==> src/rtl/rom_serializer.sv <==
// Framed bit-serial transmitter that walks a word ROM: start bit, data LSB first, optional parity, stop bit.
// Define SER_PARITY_EN to insert an even-parity bit between the data bits and the stop bit.
module rom_serializer #(
    parameter int WORD_W = 4,
    parameter int ADDR_W = 4,
    parameter int BIT_W  = 2,
    parameter int DIV    = 1
) (
    input  logic              hit,
    input  logic              clr,
    input  logic              start,
    input  logic              cont,
    input  logic              abort,
    input  logic [WORD_W-1:0] rom_data,
    output logic [ADDR_W-1:0] NOM,
    output logic [BIT_W-1:0]  BIT,
    output logic [WORD_W-1:0] LE,
    output logic              TX,
    output logic              busy,
    output logic              done
);

    localparam int DIV_W = (DIV > 1) ? $clog2(DIV) : 1;
    localparam logic [DIV_W-1:0] DIV_LAST = DIV_W'(DIV - 1);
    localparam logic [BIT_W-1:0] LAST_BIT = BIT_W'(WORD_W - 1);

    typedef enum logic [2:0] {
        S_IDLE,
        S_FETCH,
        S_START,
        S_DATA,
        S_PARITY,
        S_STOP
    } state_t;

    state_t           state;
    logic [DIV_W-1:0] div;
    logic             bit_end;

    function automatic logic sel_bit(input logic [WORD_W-1:0] word, input logic [BIT_W-1:0] idx);
        logic [WORD_W-1:0] sh;
        sh = word >> idx;
        return sh[0];
    endfunction

`ifdef SER_PARITY_EN
    function automatic logic even_parity(input logic [WORD_W-1:0] word);
        return ^word;
    endfunction
`endif

    assign bit_end = (div == DIV_LAST);

    // TX is registered, so each transition loads the line level of the state being entered.
    always_ff @(posedge hit or negedge clr) begin
        if (!clr) begin
            state <= S_IDLE;
            NOM   <= '0;
            BIT   <= '0;
            LE    <= '0;
            TX    <= 1'b1;
            busy  <= 1'b0;
            done  <= 1'b0;
            div   <= '0;
        end else begin
            done <= 1'b0;
            if (abort && state != S_IDLE) begin
                state <= S_IDLE;
                NOM   <= '0;
                BIT   <= '0;
                TX    <= 1'b1;
                busy  <= 1'b0;
                div   <= '0;
            end else begin
                case (state)
                    S_IDLE: begin
                        TX <= 1'b1;
                        if (start) begin
                            NOM   <= '0;
                            busy  <= 1'b1;
                            state <= S_FETCH;
                        end
                    end
                    S_FETCH: begin
                        LE    <= rom_data;
                        BIT   <= '0;
                        div   <= '0;
                        TX    <= 1'b0;
                        state <= S_START;
                    end
                    default: begin
                        if (!bit_end) begin
                            div <= div + 1'b1;
                        end else begin
                            div <= '0;
                            case (state)
                                S_START: begin
                                    TX    <= sel_bit(LE, '0);
                                    state <= S_DATA;
                                end
                                S_DATA: begin
                                    if (BIT == LAST_BIT) begin
                                        BIT <= '0;
`ifdef SER_PARITY_EN
                                        TX    <= even_parity(LE);
                                        state <= S_PARITY;
`else
                                        TX    <= 1'b1;
                                        state <= S_STOP;
`endif
                                    end else begin
                                        BIT <= BIT + 1'b1;
                                        TX  <= sel_bit(LE, BIT + 1'b1);
                                    end
                                end
`ifdef SER_PARITY_EN
                                S_PARITY: begin
                                    TX    <= 1'b1;
                                    state <= S_STOP;
                                end
`endif
                                S_STOP: begin
                                    TX <= 1'b1;
                                    if (NOM != '1) begin
                                        NOM   <= NOM + 1'b1;
                                        state <= S_FETCH;
                                    end else if (cont) begin
                                        NOM   <= '0;
                                        state <= S_FETCH;
                                    end else begin
                                        busy  <= 1'b0;
                                        done  <= 1'b1;
                                        state <= S_IDLE;
                                    end
                                end
                                default: begin
                                    TX    <= 1'b1;
                                    busy  <= 1'b0;
                                    state <= S_IDLE;
                                end
                            endcase
                        end
                    end
                endcase
            end
        end
    end

endmodule

==> config.mk <==
export PLATFORM = ihp-sg13g2
export DESIGN_NAME = rom_serializer
export DESIGN_NICKNAME = d
export VERILOG_FILES = /design/src/rtl/rom_serializer.sv
export SDC_FILE = /design/constraint.sdc
export NUM_CORES = 1
export LEC_CHECK = 0
export ABC_AREA = 1
export ABC_CLOCK_PERIOD_IN_PS = 1040
export BUFFER_PORTS_ARGS = -buffer_cell sg13g2_buf_2
export CAP_MARGIN = 20
export CORE_MARGIN = 24
export CORE_UTILIZATION = 40
export CTS_CLUSTER_SIZE = 4
export DETAILED_ROUTE_END_ITERATION = 10
export GPL_ROUTABILITY_DRIVEN = 0
export PLACE_DENSITY_LB_ADDON = 0.12
export SLEW_MARGIN = 5
export SYNTH_ARGS = -nofsm -noshare
export SYNTH_HDL_FRONTEND = slang
export SYNTH_SLANG_ARGS = --single-unit
export TNS_END_PERCENT = 100
==> constraint.sdc <==
create_clock -name hit -period 1.04 [get_ports hit]
set_input_delay 0.104 -clock hit [delete_from_list [all_inputs] [get_ports hit]]
set_output_delay 0.104 -clock hit [all_outputs]
set_load 0.1 [all_outputs]
# ---- After elaboration in Yosys (flattened, before gate mapping)
# Index checks and enable logic that the tools add are counted.
dict set report word_totals {
  elab_cells 83
  reg_bits 17
  input_bits 9
  output_inout_bits 13
}
dict set report classes {
  mux 41
  n_eq_ne 16
  add_sub_neg 3
  bitwise 1
  n_shift 1
  reduce_logical 13
}
# cell count
set op_table {}
lappend op_table {{$mux W4} 6}
lappend op_table {{$mux W1} 18}
lappend op_table {{$mux W3} 4}
lappend op_table {{$pmux W1 S2} 5}
lappend op_table {{$ne A3 B1 Y1 const B} 3}
lappend op_table {{$pmux W3 S3} 1}
lappend op_table {{$reduce_bool A3 Y1} 3}
lappend op_table {{$mux W2} 4}
lappend op_table {{$ne A4 B3 Y1 const B} 2}
lappend op_table {{$pmux W4 S2} 1}
lappend op_table {{$eq A3 B2 Y1 const B} 2}
lappend op_table {{$pmux W3 S2} 1}
lappend op_table {{$reduce_and A3 Y1} 2}
lappend op_table {{$reduce_and A6 Y1} 1}
lappend op_table {{$ne A5 B5 Y1 const B} 1}
lappend op_table {{$reduce_and A5 Y1} 1}
lappend op_table {{$add A4 B1 Y4 const B} 1}
lappend op_table {{$ne A2 B2 Y1 const B} 2}
lappend op_table {{$ne A4 B1 Y1 const B} 1}
lappend op_table {{$ne A4 B4 Y1 const B} 1}
lappend op_table {{$pmux W2 S2} 1}
lappend op_table {{$reduce_bool A4 Y1} 1}
lappend op_table {{$reduce_or A2 Y1} 2}
lappend op_table {{$shr A4 B2 Y1} 1}
lappend op_table {{10 further kinds} 10}

# ---- Logic depth before layout (Yosys ltp)
# Gate-level depths: netlist of the first run.
dict set report logic_depth {
  depth_word 7
  mapped_depth 9
  mapped_depth_nobuf 9
}

# ---- Worst setup path after synthesis of the first run
# Ideal clock, no wire load.
dict set report synth_timing {
  path_kind {register -> register}
  from {register NOM[0]}
  to {register NOM[0]}
  synth_period_minus_slack_ns 1.208
  t_arrival_ns 1.089
  path_stages_with_launch 9
  t_required_ns 0.921
  n_path_buf 0
  path_slack_ns -0.168
  setup_time_ns 0.119
  path_cell_list {dfrbpq_1 > nand2_2 > nor2b_2 > nand3_1 > nand2_2 > nand2_2 > nand2_2 > nand2_1 > nand2_1}
}
dict set report synth_via {
  elab_chain_cells 6
  elab_cells_between_ends 9
  classes_between {add/sub: 1; eq/ne: 1; mux: 5; reduce/logical: 2}
}
# item line_no
set synth_rtl {}
lappend synth_rtl {{start, declared} 15} ;# output logic [ADDR_W-1:0] NOM,
lappend synth_rtl {{start signal, assigned} 125} ;# NOM <= NOM + 1'b1;
lappend synth_rtl {{$add A4 B1 Y4 / $ne A4 B4 Y1 (equally long branches)} {125, 124}}
lappend synth_rtl {{$mux W4} 124} ;# if (NOM != '1) begin
lappend synth_rtl {{$mux W4} 96} ;# case (state)
lappend synth_rtl {{$mux W4} 92} ;# if (!bit_end) begin
lappend synth_rtl {{$pmux W4 S2} 75} ;# case (state)
lappend synth_rtl {{$mux W4} 67} ;# if (abort && state != S_IDLE) begin
# Parallel ways exist; a longest one is shown, timed or not. The select of a mux whose other input is x is not followed.
# A chain may end at the register's enable or synchronous reset.

# ---- Worst setup path in the final report of the first run
dict set report layout_timing {
  from {register NOM[0]}
  to {register NOM[2]}
}
# Same word-level chain as after synthesis.

==> results.py, run 1 <==
metrics = {
    "layout": {
        "antenna_cells": 0,
        "synthToLayoutAreaGrowth_pct": 20.19,
        "multiInputGateArea_um2": 700.4,
        "utilization_pct": 53.23,
        "nets": 147,
        "ff_latch_area_um2": 791.1,
        "fillerInstances": 221,
        "drive_gt1_share_pct": 31.88,
    },
    "setup_path": {
        "rr_endpoint": "NOM[2]$_DFFE_PN0P_",
        "r2r_slack_ps": 80,
        "cp_max_fo": 5,
        "cp-end-kind": "flip-flop",
        "critPathKind": "flip-flop to flip-flop",
        "r2r_cells": 8,
        "crit_start": "NOM[0]$_DFFE_PN0P_",
        "r2r_start": "NOM[0]$_DFFE_PN0P_",
        "crit_required_ps": 1110,
        "crit_path_start_kind": "flip-flop",
        "worstPathArrival_ps": 1030,
        "worstSetupEndpoint": "NOM[2]$_DFFE_PN0P_",
    },
    "route": {
        "routed_wl_um": 3088,
        "first_pass_iters": 4,
        "ant_nets": 0,
        "vias_per_cell": 5.464,
        "drc": 0,
        "wire_per_inst_um": 22.38,
        "drt-initial-drc-count": 104,
        "vias": 754,
    },
    "clocking": {
        "hold_buffers": 0,
        "clockBufferDepth": 2,
        "clock_latency_ps": 190,
        "cts_buffers": 5,
        "tritoncts": "done",
        "cts-root-buf": "buf_2",
        "cts.reportedPaths.clkPinSlew_ps": 50,
        "htreeDepth": 2,
        "cts.sink_count": 16,
    },
    "grt": {
        "globalRoutemetal4Util_pct": 0,
        "antenna_found_initial": 0,
        "grtUsagemetal3_pct": 5.565,
        "grt_overflow": 0,
        "busiest_layer": "Metal2",
        "metal2_usage_pct": 9.553,
        "grt_pass1_vias": 758,
        "grt_max_degree": 9,
        "grt_pass1_wl_um": 4759,
        "grt_use_total_pct": 3.662,
    },
    "placed_design": {
        "numPortBuffers": 21,
        "dp_hpwl_um": 2376,
        "dpl_worst_slack_ps": 68.69,
    },
    "sta": {
        "drv_fanout": 0,
        "period_needed_ps": 958.3,
        "setup_ws_ps": 81.66,
        "slew_violations": 0,
        "fin_skew_ps": 6.146,
        "max_freq_mhz": 1043,
        "setup-violations-final": 0,
        "slew_headroom_pct": 91.27,
        "finalCritPeriodShare_pct": 92.15,
        "worstMarginPinSlew_ps": 219.0,
        "holdWs_ps": 97.49,
        "finalHoldViolations": 0,
    },
    "status": {
        "status": "completed",
    },
    "die": {
        "tap_cells": 0,
        "fp.dieArea_mm2": 0.01218,
        "die_h_um": 110.4,
        "core_area_mm2": 0.003511,
        "dieWidth_um": 110.4,
        "rows": 15,
        "start_util_pct": 44.29,
        "io_pins": 22,
    },
    "pwr": {
        "power_density_mw_per_mm2": 1510,
        "peakVddDrop_v": 0.007242,
        "leakage_nw": 107.7,
    },
    "logic_synthesis": {
        "synth_area_mm2": 0.001555,
        "yosys-mux-area-fraction_pct": 4.668,
        "synth_area_leaders": "dfrbpq_1 (50%), nand2_1 (12%), nand3_1 (5.3%)",
        "synth_compound_area_share_pct": 3.615,
        "syn_area_per_cell_um2": 14.95,
        "synthXorXnorAreaFrac_pct": 1.867,
        "netlist_instances": 104,
        "synth_nets": 113,
        "synth_comb_area_leader": "simple AND/OR/NAND/NOR gates",
        "ys_ff_latch": 16,
        "ys_warn_count": 1,
        "synth.distinct_cells": 22,
        "synth_top_area_cell": "dfrbpq_1",
        "synth.top_cell.area_share_pct": 50.41,
        "seq_area_frac_synth_pct": 50.41,
        "synth-simple-area-share_pct": 34.42,
    },
    "min_path": {
        "hold_class": "input pin to asynchronous set/reset pin",
    },
    "flow_run": {
        "cap_violations": 0,
    },
}
cell usage after synthesis, drive strengths merged:
cell type  number
inv            12
nor4            1
and2            1
nand2b          3
o21ai           4
buf             1
nand2          30
nor2           10
a22oi           1
xor2            1
xnor2           1
a21oi           1
nor3            6
mux2            4
nand3           9
dfrbpq         16
nor2b           3
what timing repair did:
| action | 4_1_cts | 5_1_grt |
|---|---|---|
| gates resized for setup | 0 | 2 |
| endpoints found under the hold margin | 0 | 0 |
| endpoints found under the setup margin | 0 | 7 |
| setup buffers | 0 | 4 |
worst min path at each step:
stage	slack [ps]	endpoint
after floorplan	200	BIT[0]$_DFFE_PN0P_
after global placement	280	busy$_DFFE_PN0P_
after detailed placement	290	busy$_DFFE_PN0P_
after CTS	90	LE[3]$_DFFE_PN0P_
after global routing	80	LE[3]$_DFFE_PN0P_
final	100	NOM[3]$_DFFE_PN0P_
cell usage in the layout (no fill, tap or decap), types with 4 or more instances in the layout:
| cell type | synthesis | layout |
|---|---|---|
| nor3_1 | 6 | 6 |
| dfrbpq_2 | 0 | 4 |
| inv_1 | 10 | 10 |
| buf_1 | 0 | 8 |
| nand2_1 | 25 | 23 |
| nand2_2 | 5 | 7 |
| nand3_1 | 9 | 9 |
| o21ai_1 | 4 | 4 |
| nor2_1 | 8 | 8 |
| buf_2 | 1 | 26 |
| dfrbpq_1 | 16 | 12 |
| mux2_1 | 4 | 4 |
state kept, by name, indices dropped and copies added, names as in the netlist:
signal  cells
NOM         4
done        1
busy        1
state       3
TX          1
BIT         2
LE          4
stage by stage:
step	cells	total power, mW	setup TNS (ps)	cell area, µm²
global placement	127	2.520	0	1765
global route	138	2.976	-14.08	1869
detailed placement	127	2.544	0	1765
CTS	134	2.810	0	1825
floorplan	104	2.270	0	1562
finish	138	2.823	0	1869
per-layer routing:
metal	part of all wire, %	wire (µm)
Metal5	0.39	12
Metal4	0.78	24
Metal3	43	1330
Metal2	56	1720
power breakdown:
group	switching [mW]	internal, mW
Clock	0.143	0.116
Sequential	0.112	1.13
Combinational	0.969	0.348
Total	1.22	1.60
worst max-delay path: stages (launching register included):
cell and delay (ps):
dfrbpq_2 220, nand2_2 70, nor2b_2 80, nand3_1 160, nand2_2 60, nand2_2 90
nand2_2 70, nand2_1 60, nand2_1 30
cell families (layout without fill, tap and decap cells):
group,Yosys count,count (layout)
AOI/OAI and AO/OA,6,6
DFF,16,16
buffers and inverters,13,47
muxes,4,4
and+or+nand+nor,63,63
xor gates and xnor gates,2,2
cell type report:
class | instances | share of cell area (%)
Multi-Input combinational cell | 75 | 37.48
Clock buffer | 7 | 3.204
Timing Repair Buffer | 28 | 13.30
Sequential cell | 16 | 42.33
Inverter | 12 | 3.689
Note: power is estimated with default switching activity, not from simulation.
==> run 2, diff against run 1 <==
Settings changed: BUFFER_PORTS_ARGS -buffer_cell sg13g2_buf_2 to default, DONT_BUFFER_PORTS from default to 1.
==> run 2 against run 1 <==
Against the previous run: the flow now finishes with violations (max-fanout violations); sequential power about the same; maximum frequency down 1.7%; sequential share of layout area grew 1.5 points; hold slack worse by 57 ps; cell count fell by 6.5%; critical path depth unchanged; global-route usage is essentially flat; via count is 6.4% lower; design area is 3.5% lower; die area stayed put; total power down 1.2%; critical path type unchanged.
==> results.py, run 2 (synthesized netlist as in run 1, its figures left out) <==
metrics = {
    "status": {
        "status": "finished, violations left",
        "violations": "max-fanout violations",
    },
    "die": {
        "fp.dieArea_mm2": 0.01218,
        "rows": 15,
        "die_h_um": 110.4,
        "dieWidth_um": 110.4,
        "tap_cells": 0,
        "io_pins": 22,
        "core_area_mm2": 0.003511,
        "start_util_pct": 44.29,
    },
    "pwr": {
        "power_frac_comb_pct": 46.2,
        "peakVddDrop_v": 0.01087,
        "leakage_nw": 112.9,
        "p_clk_share_pct": 9.3,
        "power.net_switching_mw": 1.200,
        "p_seq_share_pct": 44.5,
        "power_density_mw_per_mm2": 1546,
        "p_int_mw": 1.588,
        "switching_share_pct": 43.04,
    },
    "layout": {
        "largest_registers": "LE (4), NOM (4), state (3)",
        "synthToLayoutAreaGrowth_pct": 15.99,
        "multiInputGateArea_um2": 696.7,
        "nets": 138,
        "fin_cells": 129,
        "mostFrequentLayoutCells": "nand2_1 (24), buf_2 (13), dfrbpq_1 (12)",
        "drive_gt1_share_pct": 23.26,
        "fillerInstances": 215,
        "antenna_cells": 0,
        "final_common_cell": "nand2_1",
        "utilization_pct": 51.37,
        "ff_latch_area_um2": 791.1,
    },
    "sta": {
        "fin_skew_ps": 14.15,
        "slew_violations": 0,
        "worstMarginPinSlew_ps": 444.3,
        "max_freq_mhz": 1025,
        "finalCritPeriodShare_pct": 93.77,
        "drv_fanout": 1,
        "finalHoldViolations": 0,
        "setup-violations-final": 0,
        "period_needed_ps": 975.2,
        "slew_headroom_pct": 82.28,
        "setup_ws_ps": 64.82,
    },
    "placed_design": {
        "dp_hpwl_um": 2203,
        "placed_cells": 115,
        "numPortBuffers": 0,
        "dpl_worst_slack_ps": 85.21,
    },
    "grt": {
        "grt_pass1_vias": 749,
        "grt_max_degree": 15,
        "grt_use_total_pct": 3.629,
        "grt_overflow": 0,
        "antenna_found_initial": 0,
        "grt_pass1_wl_um": 4644,
    },
    "clocking": {
        "clockBufferDepth": 2,
        "cts-root-buf": "buf_2",
        "cts.sink_count": 16,
        "clock_latency_ps": 190,
        "cts_buffers": 5,
        "tritoncts": "done",
        "cts.reportedPaths.clkPinSlew_ps": 60,
        "htreeDepth": 2,
    },
    "setup_path": {
        "worstPathArrival_ps": 1040,
        "path_buf_inv": 0,
        "critPathKind": "flip-flop to flip-flop",
        "cp-end-kind": "flip-flop",
        "cp_max_fo": 5,
        "critPathTopFamily": "simple AND/OR/NAND/NOR gates",
        "critPathSlowestCell": "dfrbpq_2",
        "cpPeakStageDelay_ps": 220,
        "cp_common_cell": "nand2_2",
        "crit_path_start_kind": "flip-flop",
        "crit_required_ps": 1100,
        "crit_chain": "nand2_2, nor2b_2, nand3_1, nand2_2, nand2_2, nand2_2, nand2_1, nand2_1",
    },
    "route": {
        "wl_metal4_um": 49,
        "drt-initial-drc-count": 61,
        "vias": 706,
        "metal2Wirelength_um": 1559,
        "vias_per_cell": 5.473,
        "drc": 0,
        "routed_wl_um": 2993,
        "dr_wl_metal3_um": 1384,
        "wire_per_inst_um": 23.20,
        "ant_nets": 0,
        "first_pass_iters": 4,
    },
    "flow_run": {
        "cap_violations": 0,
    },
    "min_path": {
        "hold_class": "input pin to flip-flop",
    },
}
-- run 2: changes by cell type in the layout (fill, tap and decap cells not counted) --
| cell | previous run | this run |
|---|---|---|
| buf_2 | 26 | 13 |
| nand2_2 | 7 | 6 |
| buf_1 | 8 | 9 |
| dlygate4sd3_1 | 0 | 3 |
| nand2_1 | 23 | 24 |
-- run 2: power by group through the flow --
stage | combinational [mW] | clock, mW | sequential, mW
finish | 1.29 | 0.260 | 1.24
detailed placement | 1.25 | 0 | 1.26
global route | 1.39 | 0.295 | 1.26
CTS | 1.26 | 0.272 | 1.24
floorplan | 0.511 | 0 | 1.76
global placement | 1.24 | 0 | 1.25
-- run 2: worst paths after layout --
kind	to	start	slack, ps	depth (start not counted)
max	NOM[2]$_DFFE_PN0P_	NOM[0]$_DFFE_PN0P_	60	8
min	LE[0]$_DFFE_PN0P_	rom_data[0]	40	1
max reg2reg	NOM[2]$_DFFE_PN0P_	NOM[0]$_DFFE_PN0P_	60	8
min reg2reg	busy$_DFFE_PN0P_	busy$_DFFE_PN0P_	310	2
max in group asynchronous	NOM[1]$_DFFE_PN0P_	clr	360	1
min in group asynchronous	state[0]$_DFFE_PN0P_	clr	430	1
-- run 2: routing by layer --
metal	vias to the layer above	GRT usage, %	share of wire [%]
Metal1	393	-	-
Metal2	303	8.590	52
Metal3	10	6.184	46
Metal4	0	0	1.6
Metal5	-	0	0
-- run 2: per-stage QoR --
step	cell area [µm²]	setup TNS, ps	hold slack [ps]	power (mW)
floorplan	1562	0	201.0	2.270
global placement	1655	0	208.7	2.492
detailed placement	1655	0	209.9	2.501
CTS	1731	0	0.1790	2.769
global route	1804	-14.38	14.23	2.952
finish	1804	0	40.48	2.788
-- run 2: final cells by class --
cell class                 count  area share, %
inverter                      12          3.823
clock buffer                   7          3.320
timing repair buffer          19          10.36
sequential                    16          43.86
multi-input combinational     75          38.63
-- run 2: repair_timing --
action	in CTS	in global routing
hold buffers	1	2
resized for setup	0	1
endpoints found under the setup margin	0	6
setup buffers	0	4
hold endpoints to repair	3	10
